$ cat src/rtl/can_arb_field_decoder.sv
// CAN arbitration/early-control field decoder: idle/SOF detection,
// bit destuffing, and ID/IDE/RTR/EDL extraction ahead of frame-type decode.
module can_arb_field_decoder #(
  parameter int IDLE_BITS = 11,
  parameter int STUFF_LEN = 5
) (
  input  logic        clk,
  input  logic        reset,
  input  logic        sp,
  input  logic        rx_bit,
  output logic [28:0] id,
  output logic        ide,
  output logic        rtr,
  output logic        edl,
  output logic        arb_valid,
  output logic        stuff_err,
  output logic        busy
);

  localparam int CW = $clog2(IDLE_BITS + 1);

  localparam logic [3:0] WAIT_IDLE = 4'd0;
  localparam logic [3:0] IDLE      = 4'd1;
  localparam logic [3:0] BASE_ID   = 4'd2;
  localparam logic [3:0] B12       = 4'd3;
  localparam logic [3:0] IDE_BIT   = 4'd4;
  localparam logic [3:0] FDF_BASE  = 4'd5;
  localparam logic [3:0] EXT_ID    = 4'd6;
  localparam logic [3:0] RTR_EXT   = 4'd7;
  localparam logic [3:0] FDF_EXT   = 4'd8;

  logic [3:0]    state_q, state_d;
  logic [CW-1:0] idle_cnt_q, idle_cnt_d;
  logic [2:0]    run_q, run_d;
  logic          last_q, last_d;
  logic [4:0]    idx_q, idx_d;
  logic [10:0]   base_q, base_d;
  logic [17:0]   ext_q, ext_d;
  logic          b12_q, b12_d;
  logic          rtrx_q, rtrx_d;
  logic [28:0]   id_q, id_d;
  logic          ide_q, ide_d;
  logic          rtr_q, rtr_d;
  logic          edl_q, edl_d;
  logic          arb_valid_q, arb_valid_d;
  logic          stuff_err_q, stuff_err_d;
  logic          busy_q, busy_d;
  logic          data_bit;

  always_comb begin
    state_d     = state_q;
    idle_cnt_d  = idle_cnt_q;
    run_d       = run_q;
    last_d      = last_q;
    idx_d       = idx_q;
    base_d      = base_q;
    ext_d       = ext_q;
    b12_d       = b12_q;
    rtrx_d      = rtrx_q;
    id_d        = id_q;
    ide_d       = ide_q;
    rtr_d       = rtr_q;
    edl_d       = edl_q;
    busy_d      = busy_q;
    arb_valid_d = 1'b0;
    stuff_err_d = 1'b0;
    data_bit    = 1'b0;

    if (sp) begin
      if (state_q == WAIT_IDLE) begin
        if (!rx_bit) begin
          idle_cnt_d = '0;
        end else if (idle_cnt_q >= CW'(IDLE_BITS - 1)) begin
          idle_cnt_d = CW'(IDLE_BITS);
          state_d    = IDLE;
        end else begin
          idle_cnt_d = idle_cnt_q + 1'b1;
        end
      end else if (state_q == IDLE) begin
        if (!rx_bit) begin
          state_d    = BASE_ID;
          busy_d     = 1'b1;
          run_d      = 3'd1;
          last_d     = 1'b0;
          idx_d      = '0;
          idle_cnt_d = '0;
        end
      end else if (run_q == 3'(STUFF_LEN)) begin
        // stuff position: must be the complement of the preceding run
        if (rx_bit != last_q) begin
          run_d  = 3'd1;
          last_d = rx_bit;
        end else begin
          stuff_err_d = 1'b1;
          busy_d      = 1'b0;
          state_d     = WAIT_IDLE;
          idle_cnt_d  = '0;
        end
      end else begin
        data_bit = 1'b1;
        if (rx_bit == last_q) begin
          run_d = run_q + 3'd1;
        end else begin
          run_d  = 3'd1;
          last_d = rx_bit;
        end
      end
    end

    if (data_bit) begin
      unique case (state_q)
        BASE_ID: begin
          base_d = {base_q[9:0], rx_bit};
          if (idx_q == 5'd10) begin
            state_d = B12;
            idx_d   = '0;
          end else begin
            idx_d = idx_q + 5'd1;
          end
        end
        B12: begin
          b12_d   = rx_bit;
          state_d = IDE_BIT;
        end
        IDE_BIT: begin
          state_d = rx_bit ? EXT_ID : FDF_BASE;
          idx_d   = '0;
        end
        FDF_BASE: begin
          id_d        = {18'd0, base_q};
          ide_d       = 1'b0;
          rtr_d       = b12_q;
          edl_d       = rx_bit;
          arb_valid_d = 1'b1;
          busy_d      = 1'b0;
          state_d     = WAIT_IDLE;
          idle_cnt_d  = '0;
        end
        EXT_ID: begin
          ext_d = {ext_q[16:0], rx_bit};
          if (idx_q == 5'd17) begin
            state_d = RTR_EXT;
            idx_d   = '0;
          end else begin
            idx_d = idx_q + 5'd1;
          end
        end
        RTR_EXT: begin
          rtrx_d  = rx_bit;
          state_d = FDF_EXT;
        end
        FDF_EXT: begin
          id_d        = {base_q, ext_q};
          ide_d       = 1'b1;
          rtr_d       = rtrx_q;
          edl_d       = rx_bit;
          arb_valid_d = 1'b1;
          busy_d      = 1'b0;
          state_d     = WAIT_IDLE;
          idle_cnt_d  = '0;
        end
        default: begin
          state_d = WAIT_IDLE;
        end
      endcase
    end
  end

  always_ff @(posedge clk or posedge reset) begin
    if (reset) begin
      state_q     <= WAIT_IDLE;
      idle_cnt_q  <= '0;
      run_q       <= '0;
      last_q      <= 1'b0;
      idx_q       <= '0;
      base_q      <= '0;
      ext_q       <= '0;
      b12_q       <= 1'b0;
      rtrx_q      <= 1'b0;
      id_q        <= '0;
      ide_q       <= 1'b0;
      rtr_q       <= 1'b0;
      edl_q       <= 1'b0;
      arb_valid_q <= 1'b0;
      stuff_err_q <= 1'b0;
      busy_q      <= 1'b0;
    end else begin
      state_q     <= state_d;
      idle_cnt_q  <= idle_cnt_d;
      run_q       <= run_d;
      last_q      <= last_d;
      idx_q       <= idx_d;
      base_q      <= base_d;
      ext_q       <= ext_d;
      b12_q       <= b12_d;
      rtrx_q      <= rtrx_d;
      id_q        <= id_d;
      ide_q       <= ide_d;
      rtr_q       <= rtr_d;
      edl_q       <= edl_d;
      arb_valid_q <= arb_valid_d;
      stuff_err_q <= stuff_err_d;
      busy_q      <= busy_d;
    end
  end

  assign id        = id_q;
  assign ide       = ide_q;
  assign rtr       = rtr_q;
  assign edl       = edl_q;
  assign arb_valid = arb_valid_q;
  assign stuff_err = stuff_err_q;
  assign busy      = busy_q;

endmodule

$ cat config.mk
export PLATFORM = asap7
export DESIGN_NAME = can_arb_field_decoder
export DESIGN_NICKNAME = d
export VERILOG_FILES = /design/src/rtl/can_arb_field_decoder.sv
export SDC_FILE = /design/constraint.sdc
export NUM_CORES = 1
export LEC_CHECK = 0
export ABC_CLOCK_PERIOD_IN_PS = 655
export BUFFER_PORTS_ARGS = -buffer_cell BUFx3_ASAP7_75t_R
export CAP_MARGIN = 20
export CORE_ASPECT_RATIO = 0.7
export CORE_UTILIZATION = 65
export CORNER = BC
export DETAILED_ROUTE_END_ITERATION = 12
export PLACE_DENSITY = 0.84
export SLEW_MARGIN = 15
export SYNTH_ARGS = -nofsm -noshare
export SYNTH_HDL_FRONTEND = slang
export SYNTH_SLANG_ARGS = --single-unit
$ cat constraint.sdc
# times in ps, capacitances in fF
create_clock -name clk -period 655 [get_ports clk]
set_clock_uncertainty 10 [all_clocks]
set_input_delay 65.5 -clock clk [delete_from_list [all_inputs] [get_ports clk]]
set_output_delay 65.5 -clock clk [all_outputs]
set_load 2 [all_outputs]
== Word-level counts from Yosys, hierarchy flattened ==
Index checks and enable logic that the tools add are counted.
Operators by class
  add/sub/neg operators: 3
  order comparisons: 1
  equal/unequal tests: 16
  mux-type cells: 63
  bitwise gates (word level): 1
  reduce and logical (&&, ||, !) cells: 11
Operators by type and width (count)
  2-to-1 mux 4 bit: 21
  case mux 29 bit (2 select lines): 1
  2-to-1 mux 5 bit: 7
  2-to-1 mux 1 bit: 24
  case mux 4 bit (5 select lines): 1
  equality test 4 x 3 -> 1 bit (second input constant): 4
  2-to-1 mux 3 bit: 5
  case mux 5 bit (3 select lines): 1
  AND reduction 2 bit: 6
  equality test 4 x 2 -> 1 bit (second input constant): 2
  adder 5 x 1 -> 5 bit (second input constant): 1
  equality test 5 x 4 -> 1 bit (second input constant): 1
  equality test 5 bit (second input constant): 1
  AND reduction 5 bit: 1
  adder 4 x 1 -> 4 bit (second input constant): 1
  equality test 4 x 1 -> 1 bit (second input constant): 1
  equality test 4 bit (second input constant): 1
  greater-or-equal comparator 4 bit (second input constant): 1
  logical NOT 4 bit: 1
  case mux 1 bit (2 select lines): 2
  AND reduction 4 bit: 1
  adder 3 x 1 -> 3 bit (second input constant): 1
  equality test 3 bit (second input constant): 1
  != test 3 x 2 -> 1 bit (second input constant): 1
  other kinds (8): 8
Word-level totals
  register bits: 83
  input port bits: 4
  output and inout port bits: 35
  word-level logic and storage cells: 111

== Longest topological paths before layout ==
Gate-level depths: netlist (run 1).
  depth after elaboration: 9
  depth in mapped cells: 9
  mapped depth without buffers: 6

== Worst setup path before layout (run 1) ==
OpenSTA, ideal clock, no wires.
  path type: register to register
  start: register state_q[1]
  end: register id_q[0] (netlist: id[0])
  setup time: 14.7 ps
  arrival: 195.8 ps
  data required time: 630.3 ps
  setup slack: 434.5 ps
  stages on the path, launching flop included: 10
  path buffers: 3
  clock period less this slack: 220.5 ps
  cell sequence: DFFASRHQNx1 > BUFx6f > INVx4 > OR4x1 > BUFx6f > AO221x2 > INVx3 > BUFx6f > OA211x2 > AO21x2
Between the ends
  cells in the longest elaborated chain, start to end: 5
  elaborated cells on any way between the ends: 10
  classes of those cells: eq/ne (3); mux (4); reduce/logical (3)
Ends and longest elaborated chain
  from (decl): line 32  | logic [3:0] state_q, state_d;
  from (signal assigned): line 188  | state_q <= state_d;
  equality test 4 x 1 -> 1 bit: line 79  | end else if (state_q == IDLE) begin
  2-to-1 mux 1 bit: line 79
  2-to-1 mux 1 bit: line 70  | if (state_q == WAIT_IDLE) begin
  2-to-1 mux 1 bit: line 69  | if (sp) begin
  AND reduction 2 bit (no line)
  to (signal assigned): line 197  | id_q <= id_d;
  to (decl): line 41  | logic [28:0] id_q, id_d;
Several ways; a longest one is shown, not always the timed one.
A chain may end at the register's enable or synchronous reset.

== Final worst setup path (run 1) ==
  start: register state_q[2]
  end: register id_q[10] (netlist: id[10])
The elaborated chain is that of the path after synthesis.

==> results.cfg, run 1 <==
[synthesis]
synth_top_cell_by_area = DFFASRHQNx1
ys_seq_elements = 83
synth_cell_type_count = 34
synth-seq-area-share_pct = 51.6
yosysWarnings = 1
synth-main-ff-cell = DFFASRHQNx1
netlist_area_um2 = 61.0
async_reset_ff_share_pct = 100
synth.area.top_cells = DFFASRHQNx1 52%, NAND2x1 5.6%, INVx1 4.7%, OAI22x1 4.3%, AOI21x1 3.6%
yosysTopAreaCellShare_pct = 51.6
netlist_instances = 407
avgSynthCellArea_um2 = 0.150

[placed_design]
place.gp.congestion = 0.683
hpwl_um = 795
placed_cells_incl_taps = 563
port_buffers = 38

[sta]
drv_slew = 0
worst_slew_pin_slew_ps = 187
finalHoldViolations = 0
fmax_mhz = 2690
setup-violations-final = 0
tns_ps = 0
rsz0062_at_grt = no
fin_crit_ps = 372
holdWs_ps = 16.2
slew_headroom_pct = 41.7
fin_crit_sh_pct = 56.8

[outcome]
status = finished, final reports clean

[die]
ios = 39
start_util_pct = 67.7
die_h_um = 10.1
num_rows = 29
fp.dieArea_um2 = 137
core_area_um2 = 90.1
dieWidth_um = 13.6

[drt]
drt_wl_total_um = 1120
via_per_inst = 7.33
ant_nets = 0
routedWlPerCell_um = 1.93
firstDrtPassIters = 3
dr_total_vias = 4236
drc = 0
drt_iter0_markers = 147

[clock_tree]
ctsRootBufferMaster = BUFx4
clkTransAtPathRegs_ps = 20
cts_max_path_buffers = 2
cts_sinks = 83
htree_levels = 3
postCtsSetupBuffers = 0
cts_made_buffers = 9
cts_tree = built
clk_latency_ps = 48
ctsResizeCount = 0
holdBufCountCts = 0

[flow_run]
maxCapViolCount = 0

[critical_path]
endpoint = id[10]
critPathRequiredTime_ps = 679
r2r_slack_ps = 283
crit_arrival_ps = 396
reg2reg_depth = 6
r2r-start = state_q[2]
crit_type = flop to flop
cp-end-kind = flop
critPathMaxFanout = 34
reg2reg_to = id[10]
startpoint = state_q[2]
worst_setup_path_start_kind = flop

[final_layout]
nets = 520
fin_cells = 578
final_layout_size_suffix_gt1_share_pct = 25.2
antennaDiodeCount = 0
area_growth_pct = 13.9

[global_route]
grtUsageTotal_pct = 10.3
grt_pass1_wl_um = 1790
grt_remaining_overflow = 0
grt_pass1_vias = 3654
grt_max_degree = 62

[worst_hold_path]
min_path_type = input pin to async pin

[power]
p_per_area_nw_per_um2 = 12200
ir_drop_v = 0.00241
power_leakage_nw = 34.6
finalPower_mw = 0.846
-- metal layers --
metal	up-vias	routed length [µm]	GRT usage (%)
M1	1504	-	-
M2	2338	413	27.5
M3	361	500	17.5
M4	33	173	3.77
M5	0	27	2.81
M6	0	0	0
M7	-	0	0
-- state kept, by name, summed over array words and instances, names as in the netlist, 3 cells and up --
register / flops
base_q: 11
ext_q: 18
id: 29
idle_cnt_q: 4
idx_q: 5
run_q: 3
state_q: 4
-- synth_stat cells, types with 7 or more instances --
cell	count
DFFASRHQNx1	83
INVx1	65
NAND2x1	39
AO21x1	25
AND2x2	21
OA21x2	21
AOI21x1	19
OAI22x1	18
OA211x2	16
BUFx2	14
AND3x1	12
OR3x1	8
OR4x1	7
-- layout by cell type, fill, tap and decap left out, drive strengths merged, types with 7 or more instances in the layout --
cell	netlist	routed
DFFASRHQN	83	83
TIEHI	1	83
INV	68	70
BUF	23	52
NAND2	39	39
AO21	31	31
AND2	21	21
OA21	21	21
AOI21	19	19
OAI22	18	18
OA211	16	16
AND3	12	12
OR3	8	8
OR4	7	7
-- critical path, cell delays in order (launching register included) --
cell and delay [ps]:
DFFASRHQNx1 71, INVx1 31, OR4x1 87, AO221x2 64, INVx3 39, OA211x2 30
AO21x1 12
-- through the flow --
step	util, %	cell area [µm²]	worst slack (ps)
2_1_floorplan	-	64.5	429
3_3_place_gp	74.9	67.5	300
3_5_place_dp	74.9	67.5	292
4_1_cts	77.1	69.4	289
5_1_grt	77.1	69.4	273
6_report	77.1	69.4	283
-- worst min-delay path by stage --
stage,from,end,slack [ps],cells after the start
2_1_floorplan,id[11],id[11],28,1
3_3_place_gp,id[23],id[23],29,1
3_5_place_dp,id[17],id[17],29,1
4_1_cts,reset,ext_q[1],19,2
5_1_grt,reset,ext_q[1],17,2
6_report,reset,ext_q[2],16,2
-- cell families after synthesis --
family	synth area share, %
AOI/OAI and AO/OA	23.0
xor gates and xnor gates	0.789
and+or+nand+nor	15.9
DFF	51.6
buffers and inverters	8.63
other	0.0718
-- final cells by class --
class                      instances  area (µm²)
clock inverter                     2       0.175
inverter                          68        3.09
tie                               83        3.63
timing repair buffer              39        3.41
multi-input combinational        232        24.2
sequential                        83        31.5
fill                             459        20.6
clock buffer                      13        1.79
tap                               58        1.69
-- power by group --
part | internal (mW) | switching (mW) | total, mW
sequential | 0.290 | 0.0762 | 0.366
combinational | 0.174 | 0.168 | 0.342
clock | 0.0724 | 0.0653 | 0.138
total | 0.536 | 0.310 | 0.846
(Power assumes the default switching activity.)
==> run 2: changes to the inputs <==
Settings changed: ABC_CLOCK_PERIOD_IN_PS 655 to 360, CORE_UTILIZATION 65 to 60, PLACE_DENSITY 0.84 to 0.79.
Clock period 655 ps to 360 ps, I/O delays scaled along.
==> results.cfg, run 2 (same netlist as run 1, synthesis figures left out) <==
[sta]
setup-violations-final = 0
holdWs_ps = 3.04
rsz0062_at_grt = no
drv_slew = 0
worst_slew_pin_slew_ps = 131
fmax_mhz = 3310
finalHoldViolations = 0
fin_crit_ps = 302
slew_headroom_pct = 59.1
tns_ps = 0
fin_crit_sh_pct = 84.0

[critical_path]
cp-end-kind = flop
critPathRequiredTime_ps = 385
worst_setup_path_start_kind = flop
r2r-start = state_q[2]
reg2reg_depth = 6
critPathMaxFanout = 34
r2r_slack_ps = 58
crit_type = flop to flop
endpoint = id[10]
reg2reg_to = id[10]
startpoint = state_q[2]
crit_arrival_ps = 327

[clock_tree]
cts_made_buffers = 9
htree_levels = 3
postCtsSetupBuffers = 0
clk_latency_ps = 48
holdBufCountCts = 0
ctsRootBufferMaster = BUFx4
cts_sinks = 83
cts_tree = built
cts_max_path_buffers = 2
ctsResizeCount = 0
clkTransAtPathRegs_ps = 19

[drt]
wl_m4_um = 171
via_per_inst = 7.10
drt_wl_total_um = 1100
firstDrtPassIters = 4
drc = 0
drt-m2-wl_um = 427
dr_total_vias = 4148
ant_nets = 0
dr_wl_m3_um = 479
drt_iter0_markers = 145
routedWlPerCell_um = 1.89

[power]
power_frac_seq_pct = 44.0
intPower_mw = 0.954
ir_drop_v = 0.00440
power_leakage_nw = 34.8
pwr-share-comb_pct = 40.8
switching_power_mw = 0.558
p_per_area_nw_per_um2 = 21700
p_clk_share_pct = 15.2
swShare_pct = 36.9

[worst_hold_path]
min_path_type = input pin to flop

[global_route]
grt_pass1_vias = 3648
grt_remaining_overflow = 0
grt_max_degree = 46
grt_pass1_wl_um = 1760
grtUsageTotal_pct = 9.31

[final_layout]
final_layout_size_suffix_gt1_share_pct = 25.8
fin_cells = 584
largest_reg_flops = 29
area_growth_pct = 14.3
layout_common_cells = 83 x DFFASRHQNx1, 83 x TIEHIx1, 64 x INVx1, 41 x BUFx3, 39 x NAND2x1
design_area_um2 = 69.7
nets = 523
antennaDiodeCount = 0

[die]
ios = 39
num_rows = 30
die_h_um = 10.4
fp.dieArea_um2 = 147
dieWidth_um = 14.0
start_util_pct = 62.8
core_area_um2 = 97.1

[placed_design]
placed_cells_incl_taps = 568
port_buffers = 38
place.gp.congestion = 0.681
dpl_cell_area_um2 = 67.9
hpwl_um = 779

[flow_run]
maxCapViolCount = 0

[outcome]
status = finished, final reports clean
-- run 2: layout make-up --
class,instances,area [µm²]
inverter,68,3.09
timing repair buffer,42,3.73
tap,60,1.75
clock buffer,13,1.57
clock inverter,3,0.233
multi-input combinational,232,24.2
fill,513,27.4
tie,83,3.63
sequential,83,31.5
-- run 2: worst min path at each step --
stage,start,to,cells after the start
2_1_floorplan,id[11],id[11],1
3_3_place_gp,id[27],id[27],1
3_5_place_dp,id[26],id[26],1
4_1_cts,rx_bit,base_q[0],2
5_1_grt,rx_bit,rtrx_q,2
6_report,rx_bit,rtrx_q,2
-- run 2: per-stage QoR --
stage	setup WS (ps)	util, %	power, mW
after floorplan	140	-	1.14
after global placement	76.4	69.9	1.28
after detailed placement	69.7	69.9	1.29
after CTS	65.3	71.7	1.51
after global routing	51.7	71.7	1.56
final	57.6	71.7	1.51
-- run 2: power groups by stage --
stage	logic, mW	registers (mW)	clock network, mW
2_1_floorplan	0.509	0.633	0
3_3_place_gp	0.610	0.670	0
3_5_place_dp	0.614	0.673	0
4_1_cts	0.618	0.664	0.231
5_1_grt	0.645	0.674	0.240
6_report	0.618	0.665	0.230
-- run 2: layer usage --
metal | global-route usage [%] | share of wire [%] | vias to the layer above
M1 | - | - | 1511
M5 | 2.22 | 2.3 | 0
M4 | 4.32 | 15 | 38
M3 | 15.6 | 43 | 359
M2 | 24.4 | 39 | 2240
M7 | 0 | 0 | -
M6 | 0 | 0 | 0
-- run 2: critical path, stage by stage, from the launching register on --
cell and delay, ps:
DFFASRHQNx1 73, INVx1 33, OR4x1 35, AO221x2 42, INVx3 42, OA211x2 30, AO21x1 12
